**src/rtl/microcode_pkg.sv**
```systemverilog
// Shared types and helpers for the microcode sequencer: state encoding,
// control-word bit positions and control-store address packing.
package microcode_pkg;

  typedef enum logic [0:0] {
    SEQ_RUN,
    SEQ_HALT
  } seqState_e;

  localparam int unsigned UWORD_EOI_BIT  = 0;
  localparam int unsigned UWORD_NIMM_BIT = 1;

  // Packs {flags, instr, step}; caller truncates to its own address width.
  function automatic logic [63:0] buildUAddr(
    input logic [31:0] flags,
    input logic [31:0] instr,
    input logic [31:0] step,
    input int unsigned instrW,
    input int unsigned stepW
  );
    logic [63:0] addr;
    addr = ({32'b0, flags} << (instrW + stepW)) | ({32'b0, instr} << stepW) | {32'b0, step};
    return addr;
  endfunction

endpackage

```
**src/rtl/seq_step_counter.sv**
```systemverilog
// Microstep register: synchronous clear wins over hold; otherwise counts up
// and wraps naturally at 2^STEP_W.
module seq_step_counter #(
  parameter int unsigned STEP_W = 3
) (
  input  logic              i_clk,
  input  logic              i_nReset,
  input  logic              i_clear,
  input  logic              i_hold,
  output logic [STEP_W-1:0] o_step
);

  logic [STEP_W-1:0] r_step;

  always_ff @(posedge i_clk) begin
    if (!i_nReset) begin
      r_step <= '0;
    end else if (i_clear) begin
      r_step <= '0;
    end else if (!i_hold) begin
      r_step <= r_step + STEP_W'(1);
    end
  end

  assign o_step = r_step;

endmodule

```
**src/rtl/microcode_sequencer.sv**
```systemverilog
// Microcoded control sequencer: instruction register, microstep counter and
// control-store addressing. Optional single-step gating via SEQ_SINGLE_STEP_EN.
module microcode_sequencer
  import microcode_pkg::*;
#(
  parameter int unsigned INSTR_W    = 8,
  parameter int unsigned STEP_W     = 3,
  parameter int unsigned FLAG_W     = 2,
  parameter int unsigned CTRL_W     = 16,
  parameter int unsigned IMM_W      = 3,
  parameter int unsigned IMM_LSB    = 3,
  parameter int unsigned FETCH_STEP = 1
) (
  input  logic                             i_clk,
  input  logic                             i_nReset,
  input  logic [FLAG_W-1:0]                i_flags,
  input  logic [INSTR_W-1:0]               i_instruction,
  input  logic                             i_memReady,
  input  logic                             i_resume,
`ifdef SEQ_SINGLE_STEP_EN
  input  logic                             i_singleStep,
  input  logic                             i_stepPulse,
`endif
  output logic [FLAG_W+INSTR_W+STEP_W-1:0] o_uAddr,
  input  logic [CTRL_W-1:0]                i_uWord,
  output logic [CTRL_W-3:0]                o_ctrl,
  output logic [2:0]                       o_aluOp,
  output logic [INSTR_W-1:0]               o_immediate,
  output logic                             o_fetch,
  output logic                             o_halt,
  output logic [STEP_W-1:0]                o_step
);

  localparam int unsigned UADDR_W = FLAG_W + INSTR_W + STEP_W;
  localparam logic [STEP_W-1:0] FETCH_S = STEP_W'(FETCH_STEP);

  if (IMM_LSB + IMM_W > INSTR_W) begin : gBadImmField
    $error("immediate field exceeds instruction width");
  end
  if (FETCH_STEP >= (2 ** STEP_W) - 1) begin : gBadFetchStep
    $error("FETCH_STEP must be below the last microstep");
  end
  if (INSTR_W < 3) begin : gBadInstrW
    $error("instruction too narrow for the ALU op field");
  end

  seqState_e           stateQ, stateD;
  logic [INSTR_W-1:0]  r_instr, instrD;
  logic [STEP_W-1:0]   r_step;
  logic                stepClear, stepHold;
  logic                advance;
  logic                eoi;

  assign eoi = i_uWord[UWORD_EOI_BIT];

`ifdef SEQ_SINGLE_STEP_EN
  assign advance = !i_singleStep || i_stepPulse;
`else
  assign advance = 1'b1;
`endif

  seq_step_counter #(
    .STEP_W (STEP_W)
  ) uStepCounter (
    .i_clk    (i_clk),
    .i_nReset (i_nReset),
    .i_clear  (stepClear),
    .i_hold   (stepHold),
    .o_step   (r_step)
  );

  always_comb begin
    stateD    = stateQ;
    instrD    = r_instr;
    stepClear = 1'b0;
    stepHold  = 1'b1;
    if (advance) begin
      unique case (stateQ)
        SEQ_RUN: begin
          if (r_step == FETCH_S) begin
            // Fetch stalls until memory presents valid data.
            if (i_memReady) begin
              instrD   = i_instruction;
              stepHold = 1'b0;
              if (&i_instruction) stateD = SEQ_HALT;
            end
          end else if (r_step > FETCH_S && eoi) begin
            stepClear = 1'b1;
          end else begin
            stepHold = 1'b0;
          end
        end
        SEQ_HALT: begin
          if (i_resume) begin
            stepClear = 1'b1;
            instrD    = '0;
            stateD    = SEQ_RUN;
          end
        end
        default: stateD = SEQ_RUN;
      endcase
    end
  end

  always_ff @(posedge i_clk) begin
    if (!i_nReset) begin
      stateQ  <= SEQ_RUN;
      r_instr <= '0;
    end else begin
      stateQ  <= stateD;
      r_instr <= instrD;
    end
  end

  assign o_uAddr     = UADDR_W'(buildUAddr(32'(i_flags), 32'(r_instr), 32'(r_step),
                                           INSTR_W, STEP_W));
  assign o_ctrl      = i_uWord[CTRL_W-1:2];
  assign o_aluOp     = r_instr[2:0];
  assign o_immediate = i_uWord[UWORD_NIMM_BIT] ? '0 : INSTR_W'(r_instr[IMM_LSB +: IMM_W]);
  assign o_fetch     = (r_step == FETCH_S);
  assign o_halt      = (stateQ == SEQ_HALT);
  assign o_step      = r_step;

endmodule

```
**config.mk**
```make
export PLATFORM = ihp-sg13g2
export DESIGN_NAME = microcode_sequencer
export DESIGN_NICKNAME = d
export VERILOG_FILES = /design/src/rtl/microcode_pkg.sv /design/src/rtl/seq_step_counter.sv /design/src/rtl/microcode_sequencer.sv
export SDC_FILE = /design/constraint.sdc
export NUM_CORES = 1
export LEC_CHECK = 0
export BUFFER_PORTS_ARGS = -buffer_cell sg13g2_buf_2
export CAP_MARGIN = 25
export CORE_AREA = 18 18 81 84
export CTS_CLUSTER_SIZE = 6
export DETAILED_ROUTE_END_ITERATION = 16
export DIE_AREA = 0 0 99 102
export PLACE_DENSITY = 0.74
export SLEW_MARGIN = 20
export SYNTH_ARGS = -nofsm -noshare
export SYNTH_HDL_FRONTEND = slang
export SYNTH_SLANG_ARGS = --single-unit
```
**constraint.sdc**
```tcl
create_clock -name i_clk -period 1.5 [get_ports i_clk]
set_input_delay 0.15 -clock i_clk [delete_from_list [all_inputs] [get_ports i_clk]]
set_output_delay 0.15 -clock i_clk [all_outputs]
set_load 0.05 [all_outputs]
```
# [After elaboration in Yosys (flattened, before gate mapping)]
# Index checks and enable logic that the tools add are counted.
[word_totals] in_bits=30 elab_cells=34 ff_bits=12
[op_classes] n_mux=17 reduce_logical=4 add_sub_neg=1 magnitude_cmp=1 bitwise=4 eq_ne=4
[ops] operator="$mux 8" count=3
[ops] operator="$pmux 8 s2" count=1
[ops] operator="$or 13x11->13" count=1
[ops] operator="$or 13x3->13" count=1
[ops] operator="$mux 1" count=10
[ops] operator="$reduce_and 8->1" count=1
[ops] operator="$ne 2x2->1 const B" count=3
[ops] operator="$pmux 1 s2" count=2
[ops] operator="$add 3x1->3 const B" count=1
[ops] operator="$eq 3x1->1 const B" count=1
[ops] operator="$gt 3x1->1 const B" count=1
[ops] operator="$mux 3" count=1
[ops] operator="$reduce_and 3->1" count=1
[ops] operator="$not 1->1" count=2
[ops] operator="$reduce_or 2->1" count=1
[ops] operator="$logic_and 1x1->1" count=1

# [Longest topological paths before layout]
# Gate-level depths: netlist (run 1).
[logic_depth] depth_word=6 ltp_mapped=4 ltp_nobuf=3

# [Modules after synthesis]
# From an unflattened synthesis (run 1), not the netlist that was laid out.
[hier_totals] hier_cells=100 hier_area_um2=1453.3
[modules_own_cells] module="microcode_sequencer" area_per_inst_um2=1206.6 instances=1 cells_each=87
[modules_own_cells] module="seq_step_counter" area_per_inst_um2=246.8 instances=1 cells_each=13

# [Worst setup path after synthesis (run 1)]
# Ideal clock, no wire load.
[synth_timing] path_type="register to register" from="register uStepCounter.r_step[0], in the netlist uStepCounter.o_step[0]" to="register r_instr[0]" slack_ps=520 t_required_ps=1382 path_buffers=1 setup_time_ps=118 t_arrival_ps=862 stages_incl_launch_ff=5 cell_sequence="dfrbpq_1 nor2b_2 nand3_1 buf_4 mux2_1"
[synth_via] elab_chain_len=3
[synth_rtl] item="start, declared" line="seq_step_counter.sv:13" text="logic [STEP_W-1:0] r_step;"
[synth_rtl] item="start signal, assigned" line="seq_step_counter.sv:21" text="r_step <= r_step + STEP_W'(1);"
[synth_rtl] item="$eq 3x1->1" line="microcode_sequencer.sv:80" text="if (r_step == FETCH_S) begin"
[synth_rtl] item="$ne 2x2->1 (no line)"
[synth_rtl] item="$reduce_and 3->1 (no line)"
[synth_rtl] item="end signal, assigned" line="microcode_sequencer.sv:111" text="r_instr <= instrD;"
[synth_rtl] item="end, declared" line="microcode_sequencer.sv:48" text="logic [INSTR_W-1:0] r_instr, instrD;"
# No other way between the ends.
# A chain may end at the register's enable or synchronous reset.

# [Final worst setup path (run 1)]
# Ends and elaborated chain as after synthesis.

==> metrics.md, run 1 <==
| Metric | Value |
|---|---|
| Filler cell count | `272` |
| Syn avg cell area | `14.63 um2` |
| Final Util | `42.81%` |
| 1st-pass router iterations | `4` |
| Post-CTS sizing | `0` |
| Area leader, netlist | `dfrbpq_1` |
| CTS Buf Count | `3` |
| Post-Synthesis Cells | `99` |
| Final Setup Violations | `0` |
| Hold Path Sink | `uStepCounter.o_step[1]$_SDFFE_PP0N_` |
| Hold Crit Start | `i_memReady` |
| TritonCTS clock tree | `built` |
| Per-cell routed wire length | `27.16 um` |
| Core Footprint | `4010 um2` |
| Die Footprint | `10100 um2` |
| Most numerous cell in the Yosys netlist | `buf_1` |
| Post-DP HPWL | `2999 um` |
| Grt ovf | `0` |
| Bufs on Longest Clock Path | `2` |
| Crit path max-delay cell type | `dfrbpq_1` |
| Gpl congestion | `0.4893` |
| Pwr dens | `409.1 nW/um2` |
| Critical Path AT | `1110 ps` |
| ANT cells | `0` |
| Floorplan row count | `17` |
| Drt via density | `5.125` |
| Worst R2R Setup Slack | `440 ps` |
| Post-layout min period | `1060 ps` |
| Final non-filler cell total | `128` |
| Worst-Skew Late Latency | `170 ps` |
| Peak per-stage delay on the critical path | `280 ps` |
| Crit path cell chain | `nor2b_2 > nand3_1 > buf_1 > mux2_1` |
| Setup bufs post-CTS | `0` |
| Slew @ Worst Pin | `228.7 ps` |
| Reg2reg start | `uStepCounter.o_step[0]$_SDFFE_PP0N_` |
| RSZ-0062 raised after global routing | `false` |
| Hold Crit Depth | `3` |
| Post-route ant nets | `0` |
| GRT Util Overall | `4.787%` |
| Internal power | `0.5356 mW` |
| Post-Place Cells | `125` |
| Critical Path Sink Type | `register` |
| Initial drt markers | `31` |
| Max Slew Vio Count | `0` |
| Synth unique cells | `24` |
| Setup TNS | `0 ps` |
| Final #Nets | `160` |
| Final clock skew | `6.832 ps` |
| Initial antenna violation count | `0` |
| Die height | `102 um` |
| Top cells by instance count after synthesis | `27 x buf_1, 12 x dfrbpq_1, 10 x and2_1` |
| Max-fanout violation count | `0` |
| Finished Cell Area | `1716 um2` |
| Storage element area | `587.9 um2` |
| Top cells by area, synth | `dfrbpq_1 41%, buf_1 14%, mux2_1 10%` |
| Max-slew headroom | `90.88%` |
| Leak Pwr | `146.5 nW` |
| Starting Density | `36.11%` |
| Area Overhead vs Synth | `18.55%` |
| Routed WL | `3477 um` |
| #FFs+latches synth | `12` |
| Fmax | `943.7 MHz` |
| WS Path Type | `reg -> reg` |
| Die width | `99 um` |
| Yosys Warn Count | `1` |
| Sequential area share after synthesis | `40.60%` |
| Vias in the first global route | `719` |
| Worst Reg2Reg Path Length in Cells | `4` |
| Share of cells above drive strength 1 | `30.47%` |
| Sinks on Clock Net | `12` |
| Crit path buf inv count | `1` |
| Share of power burned in registers | `64.9%` |
| # IOs | `73` |
| Drc violations | `0` |
| Final hold vios | `0` |
| # port buffers | `35` |
| Area of the multi-input gates | `611.5 um2` |
| Pin count of the biggest net entering global routing | `9` |
| Root Buffer | `buf_2` |
| CTS H-Tree Depth | `1` |
| Worst hold path class | `in -> reg` |
| Via count | `656` |
| Max cap viols | `0` |
| Area after DPL | `1689 um2` |
| Global-route wire length before repair | `5068 um` |
| Worst-path clk slew | `70 ps` |
| Family with the most delay on the worst path | `flip-flops` |
| Tapcells | `0` |
| Synth top area share | `40.60%` |
| Crit path launch type | `register` |
| Reg2reg end | `r_instr[0]$_SDFFE_PN0P_` |
| Run status | `finished clean` |
| Crit Path Max Fanout | `8` |
| CP required | `1550 ps` |
| Clock power share | `15.0%` |
| Fin crit share | `70.65%` |
| Peak supply drop | `3.854 mV` |
| Sw frac | `23.71%` |
| Sw Pwr | `0.1665 mW` |
| Combinational Power Share | `20.1%` |
| Cts hold-fix bufs | `0` |
| Top FF cell, synth | `dfrbpq_1` |
| Mapped cell area | `1448 um2` |
routing by layer:
layer / wire [um] / share of wire (%) / global-route usage (%)
Metal2: 1945 / 56 / 12.27
Metal3: 1512 / 43 / 7.358
Metal5: 0 / 0 / 0
Metal4: 19 / 0.55 / 0
cell type report:
| cell class | instances | area share (%) |
|---|---|---|
| Clock buffer | 3 | 1.586 |
| Timing Repair Buffer | 41 | 21.04 |
| Sequential cell | 12 | 34.25 |
| Tie cell | 17 | 7.188 |
| Inverter | 1 | 0.3171 |
| Multi-Input combinational cell | 54 | 35.62 |
stage by stage:
stage / hold WS, ps / power (mW) / setup WS (ps)
finish: 175.6 / 0.7023 / 440.3
global route: 160.9 / 0.7290 / 379.3
CTS: 165.5 / 0.7077 / 437.4
detailed placement: 300.2 / 0.6061 / 472.5
global placement: 300.2 / 0.6024 / 528.0
floorplan: 259.8 / 0.6131 / 520.1
power groups by stage:
stage | combinational (mW) | sequential, mW | clock [mW]
floorplan | 0.127 | 0.486 | 0
global placement | 0.139 | 0.464 | 0
detailed placement | 0.141 | 0.465 | 0
CTS | 0.142 | 0.456 | 0.111
global route | 0.151 | 0.456 | 0.122
finish | 0.141 | 0.456 | 0.105
logic make-up after synthesis:
logic type,synth area share (%)
AND/OR/NAND/NOR,26.94
multiplexers,10.03
flip-flops,40.60
AO/OA/AOI/OAI,5.261
other,1.003
buffers and inverters,16.17
worst reg2reg max path, delay by kind of cell, from the launching register on:
family / cells / stage delay (ps)
DFF: 1 / 280
and+or+nand+nor: 2 / 280
buffers and inverters: 1 / 210
muxes: 1 / 180
placed cells by master (no fill, tap or decap):
master    synthesis  routed
nor2b_1           6       6
nor2_1            3       3
nand3_1           1       1
nor4_1            1       1
and4_1            1       1
nand3b_1          1       1
buf_2             2      38
dfrbpq_1         12      12
or4_1             1       1
a21oi_1           1       1
inv_1             1       1
o21ai_1           3       3
nand2_1           5       5
nor2b_2           1       1
a221oi_1          2       2
a22oi_1           1       1
and2_1           10      10
tielo             1       5
tiehi             1      12
nand4_1           1       1
and3_1            8       8
buf_1            27       6
mux2_1            8       8
flip-flops by register name, indices dropped and copies added, names as in the netlist:
register and flops:
uStepCounter.o_step 3, r_instr 8, o_halt 1
how the worst max path moves through the flow:
| stage | startpoint | to | slack (ps) | cells past startpoint |
|---|---|---|---|---|
| final | uStepCounter.o_step[0]$_SDFFE_PP0N_ | r_instr[0]$_SDFFE_PN0P_ | 440 | 4 |
| after global routing | uStepCounter.o_step[0]$_SDFFE_PP0N_ | r_instr[4]$_SDFFE_PN0P_ | 380 | 4 |
| after CTS | uStepCounter.o_step[0]$_SDFFE_PP0N_ | r_instr[0]$_SDFFE_PN0P_ | 440 | 4 |
| after detailed placement | uStepCounter.o_step[0]$_SDFFE_PP0N_ | r_instr[0]$_SDFFE_PN0P_ | 470 | 4 |
| after global placement | uStepCounter.o_step[0]$_SDFFE_PP0N_ | r_instr[2]$_SDFFE_PN0P_ | 530 | 4 |
| after floorplan | uStepCounter.o_step[0]$_SDFFE_PP0N_ | r_instr[0]$_SDFFE_PN0P_ | 520 | 4 |
(Power assumes the default switching activity.)
==> run 2: changes to the inputs <==
CORE_AREA = default   (was 18 18 81 84)
CORE_UTILIZATION = 37   (was default)
DIE_AREA = default   (was 0 0 99 102)
PLACE_DENSITY = 0.77   (was 0.74)
clock period = 0.9 ns   (was 1.5 ns; I/O delays follow)
==> metrics.md, run 2 (synthesized netlist as in run 1, its figures left out) <==
| Metric | Value |
|---|---|
| Critical Path AT | `740 ps` |
| Crit Path Max Fanout | `2` |
| Max Slew Vio Count | `0` |
| Initial drt markers | `24` |
| GRT Util Overall | `4.662%` |
| Share of power burned in registers | `63.2%` |
| Share of cells above drive strength 1 | `34.85%` |
| Worst hold path class | `in -> reg` |
| Largest Register | `r_instr` |
| Run status | `finished clean` |
| Drt via density | `4.879` |
| Setup ws final | `68.84 ps` |
| Crit path cell chain | `nor2_1 > buf_2 > and2_1 > buf_8` |
| Die width | `97.56 um` |
| WHS | `110.5 ps` |
| Max cap viols | `0` |
| Final clock skew | `5.114 ps` |
| CP required | `810 ps` |
| # port buffers | `35` |
| Slew @ Worst Pin | `145.4 ps` |
| Die height | `97.56 um` |
| Cts hold-fix bufs | `0` |
| Final non-filler cell total | `132` |
| Core Footprint | `3745 um2` |
| ANT cells | `0` |
| Sw frac | `23.24%` |
| WL Metal2 | `1497 um` |
| Commonest non-fill, non-tap cells in the layout | `38 x buf_2, 12 x tiehi, 10 x and2_1` |
| Pin count of the biggest net entering global routing | `9` |
| Crit path max-delay cell type | `dfrbpq_2` |
| Post-CTS sizing | `0` |
| Post-route ant nets | `0` |
| Setup TNS | `0 ps` |
| Pre-CTS setup slack | `71.96 ps` |
| CTS H-Tree Depth | `1` |
| Finished Cell Area | `1780 um2` |
| Final hold vios | `0` |
| Peak supply drop | `3.678 mV` |
| Gpl congestion | `0.5266` |
| Via count | `644` |
| Max FFs per register | `8` |
| Pwr dens | `672.3 nW/um2` |
| DR WL Metal4 | `15 um` |
| Post-layout min period | `831.2 ps` |
| Power Total | `1.197 mW` |
| Final Setup Violations | `0` |
| WS Path Type | `reg -> out` |
| Bufs on Longest Clock Path | `2` |
| Final Util | `47.53%` |
| Crit path launch type | `register` |
| Final #Nets | `163` |
| Peak per-stage delay on the critical path | `200 ps` |
| 1st-pass router iterations | `2` |
| Post-Place Cells | `128` |
| Initial antenna violation count | `0` |
| Fin crit share | `92.35%` |
| TritonCTS clock tree | `built` |
| Floorplan row count | `16` |
| Critical Path Sink Type | `output pin` |
| Drc violations | `0` |
| Starting Density | `38.66%` |
| Worst R2R Setup Slack | `100 ps` |
| Internal power | `0.9185 mW` |
| Tapcells | `0` |
| Area Overhead vs Synth | `22.93%` |
| Clock power share | `15.6%` |
| Setup bufs post-CTS | `0` |
| Combinational Power Share | `21.2%` |
| # IOs | `73` |
| Crit path buf inv count | `2` |
| Routed WL | `3010 um` |
| Die Footprint | `9517 um2` |
| Sw Pwr | `0.2781 mW` |
| Global-route wire length before repair | `4744 um` |
| Leading cell type in the layout, fill and taps excluded | `buf_2` |
| Leak Pwr | `129.1 nW` |
| Root Buffer | `buf_2` |
| Vias in the first global route | `707` |
| Grt ovf | `0` |
| Fmax | `1203 MHz` |
| Family with the most delay on the worst path | `flip-flops` |
| Max-fanout violation count | `0` |
| Metal3 wire len | `1497 um` |
| Sinks on Clock Net | `12` |
| Worst-Skew Late Latency | `170 ps` |
| Area after DPL | `1724 um2` |
| CTS Buf Count | `3` |
| Max-slew headroom | `94.20%` |
| Per-cell routed wire length | `22.80 um` |
| Post-DP HPWL | `2594 um` |
| Worst-path clk slew | `70 ps` |
==> run 2: cell type report <==
cell class              instances  area [um2]
fillers                       240        1965
inverters                       1       5.443
repair buffers                 44       406.4
flip-flops and latches         12       595.1
multi-input cells              54       615.1
clock buffers                   4       34.47
tie cells                      17       123.4
==> run 2: power by group through the flow <==
stage / registers [mW] / logic (mW) / clock network, mW
after floorplan: 0.813 / 0.211 / 0
after global placement: 0.770 / 0.240 / 0
after detailed placement: 0.771 / 0.244 / 0
after CTS: 0.757 / 0.244 / 0.193
after global routing: 0.757 / 0.271 / 0.210
final: 0.757 / 0.253 / 0.187
==> run 2: tightest hold or removal path, cell delays in order <==
cell	delay [ps]
buf_2	60
nand4_1	40
o21ai_1	50
==> run 2: routing by layer <==
| layer | GRT usage (%) | vias up | part of all wire (%) |
|---|---|---|---|
| Metal5 | 0 | - | 0 |
| Metal4 | 0.1578 | 0 | 0.50 |
| Metal3 | 7.656 | 9 | 50 |
| Metal2 | 11.31 | 273 | 50 |
| Metal1 | - | 362 | - |
==> run 2: worst paths after layout <==
| kind | from | end | depth (start not counted) |
|---|---|---|---|
| setup reg to reg | uStepCounter.o_step[0]$_SDFFE_PP0N_ | r_instr[3]$_SDFFE_PN0P_ | 4 |
| setup / recovery | uStepCounter.o_step[2]$_SDFFE_PP0N_ | o_fetch | 4 |
| hold / removal | i_instruction[6] | o_halt$_SDFF_PN0_ | 3 |
| hold reg to reg | o_halt$_SDFF_PN0_ | uStepCounter.o_step[1]$_SDFFE_PP0N_ | 3 |
==> run 3: changes to the inputs <==
ABC_AREA = 1   (was default)
CORE_AREA = 18 18 81 84   (was default)
CORE_UTILIZATION = default   (was 37)
DIE_AREA = 0 0 99 102   (was default)
PLACE_DENSITY = 0.76   (was 0.77)
SYNTH_HIERARCHICAL = 1   (was default)
==> metrics.md, run 3 <==
| Metric | Value |
|---|---|
| Die Footprint | `10100 um2` |
| Synth unique cells | `24` |
| WHS | `76.01 ps` |
| Post-layout min period | `910.1 ps` |
| Area leader, netlist | `dfrbpq_1` |
| Pin count of the biggest net entering global routing | `9` |
| Commonest non-fill, non-tap cells in the layout | `38 x buf_2, 12 x buf_1, 12 x tiehi, 11 x nand3_1, 8 x dfrbpq_1` |
| Yosys Warn Count | `4` |
| Worst-path clk slew | `70 ps` |
| Sequential area share after synthesis | `41.38%` |
| Syn avg cell area | `13.28 um2` |
| Filler cell count | `276` |
| Crit path max-delay cell type | `dfrbpq_2` |
| Critical Path Sink Type | `register` |
| Setup ws final | `-10.10 ps` |
| Vias in the first global route | `734` |
| Final #Nets | `176` |
| Top cells by area, synth | `dfrbpq_1 41%, buf_1 14%, nand3_1 7.0%` |
| Share of cells above drive strength 1 | `46.90%` |
| Slew @ Worst Pin | `220.6 ps` |
| Initial drt markers | `37` |
| Final clock skew | `5.528 ps` |
| Area after DPL | `1680 um2` |
| Crit path launch type | `register` |
| Per-cell routed wire length | `22.34 um` |
| Global-route wire length before repair | `4838 um` |
| CTS Buf Count | `3` |
| GRT Util Overall | `4.474%` |
| Root Buffer | `buf_2` |
| Gpl congestion | `0.5430` |
| Crit path cell chain | `nor2_2 > nor2b_2 > nor2_2 > o21ai_1 > nor2_2 > nand2_2 > nand2b_2 > nor2b_2` |
| Max-fanout violation count | `0` |
| Fmax | `1099 MHz` |
| Finished Cell Area | `1809 um2` |
| Top cells by instance count after synthesis | `27 x buf_1, 12 x dfrbpq_1, 11 x nand3_1` |
| Leading cell type in the layout, fill and taps excluded | `buf_2` |
| Worst-Skew Late Latency | `170 ps` |
| Run status | `finished, violations left` |
| Synth top area share | `41.38%` |
| Crit Path Max Fanout | `4` |
| # port buffers | `35` |
| Critical Path AT | `960 ps` |
| Fin crit share | `101.1%` |
| Tapcells | `0` |
| WS Path Type | `reg -> reg` |
| Die width | `99 um` |
| Largest Register | `r_instr` |
| Most numerous cell in the Yosys netlist | `buf_1` |
| Max Slew Vio Count | `0` |
| Peak supply drop | `6.676 mV` |
| Core Footprint | `4010 um2` |
| Final Setup Violations | `2` |
| #FFs+latches synth | `12` |
| Post-Synthesis Cells | `107` |
| Floorplan row count | `17` |
| Crit path buf inv count | `0` |
| CTS H-Tree Depth | `1` |
| Die height | `102 um` |
| CP required | `950 ps` |
| Pre-CTS setup slack | `3.567 ps` |
| Post-route ant nets | `0` |
| Most numerous cell on the critical path | `nor2_2` |
| ANT cells | `0` |
| 1st-pass router iterations | `4` |
| Post-DP HPWL | `2696 um` |
| Max FFs per register | `8` |
| Top FF cell, synth | `dfrbpq_1` |
| Drc violations | `0` |
| Routed WL | `3240 um` |
| Max cap viols | `0` |
| Grt ovf | `0` |
| Family with the most delay on the worst path | `simple AND/OR/NAND/NOR gates` |
| Failing checks | `negative setup slack` |
| RSZ-0062 raised after global routing | `true` |
| Mapped cell area | `1421 um2` |
| Max-slew headroom | `91.20%` |
| Drt via density | `4.766` |
| Bufs on Longest Clock Path | `2` |
| # IOs | `73` |
| Pwr dens | `1166 nW/um2` |
| Leak Pwr | `142.5 nW` |
| Final hold vios | `0` |
| Worst R2R Setup Slack | `-10 ps` |
| Sinks on Clock Net | `12` |
| Area Overhead vs Synth | `27.33%` |
| Initial antenna violation count | `0` |
| TritonCTS clock tree | `built` |
| Peak per-stage delay on the critical path | `210 ps` |
| Starting Density | `35.43%` |
| Via count | `691` |
| Worst hold path class | `in -> reg` |
## run 3: changes by cell type after synthesis, sizes merged, moves of 6 or more
cell and delta:
inv +6, nand3 +10, nand2 +8, and2 -10
and3 -8, a21oi +8, mux2 -8, nor2 +6
## run 3: path summary, 6_finish.rpt
kind | start | to | depth (start not counted)
setup / recovery | uStepCounter/o_step[2]$_SDFFE_PP0N_ | uStepCounter/o_step[2]$_SDFFE_PP0N_ | 8
hold / removal | i_nReset | o_halt$_SDFF_PN0_ | 3
setup reg to reg | uStepCounter/o_step[2]$_SDFFE_PP0N_ | uStepCounter/o_step[2]$_SDFFE_PP0N_ | 8
hold reg to reg | r_instr[6]$_SDFFE_PN0P_ | r_instr[6]$_SDFFE_PN0P_ | 2
## run 3: power by group
part	total (mW)	switching, mW	internal, mW
registers	0.914	0.0496	0.864
logic	1.01	0.670	0.342
clock network	0.184	0.105	0.0790
total	2.11	0.825	1.28
## run 3: worst min-delay path: stages
cell    delay (ps)
buf_2           60
inv_2           30
nor2_1          30
## run 3: what timing repair did
item | 4_1_cts | 5_1_grt
hold buffers | 0 | 0
hold endpoints to repair | 0 | 0
pin swaps | 1 | 5
endpoints found under the setup margin | 1 | 11
setup buffers | 3 | 4
resized for setup | 2 | 8
## run 3: cells by family (layout without fill, tap and decap cells)
family                 count (synthesis)  count (layout)  synth area share, %
AND/OR/NAND/NOR                       46              46                30.52
buffers and inverters                 35              59                19.16
flip-flops                            12              12                41.38
AO/OA/AOI/OAI                         11              11                7.407
other                                  3              17                1.533
## run 3: area by class of cell
type | count | area [um2] | area share (%)
Timing Repair Buffer | 48 | 426.4 | 23.57
Multi-Input combinational cell | 57 | 567.9 | 31.39
Sequential cell | 12 | 595.1 | 32.90
Inverter | 7 | 61.69 | 3.410
Tie cell | 17 | 123.4 | 6.820
Clock buffer | 4 | 34.47 | 1.906
## run 3: layer usage
metal	up-vias	wire length [um]	global-route usage, %	share of wire [%]
Metal1	381	-	-	-
Metal2	304	1669	11.00	52
Metal3	6	1512	7.246	47
Metal4	0	59	0	1.8
Metal5	-	0	0	0
## run 3: stage by stage
step | TNS [ps] | total power [mW] | cells | util (%)
finish | -11.22 | 2.110 | 145 | 45.11
global placement | 0 | 1.838 | 134 | 41.90
global route | -615.3 | 2.223 | 145 | 45.11
floorplan | -1379 | 1.692 | 121 | -
CTS | 0 | 2.061 | 141 | 43.53
detailed placement | 0 | 1.851 | 134 | 41.90
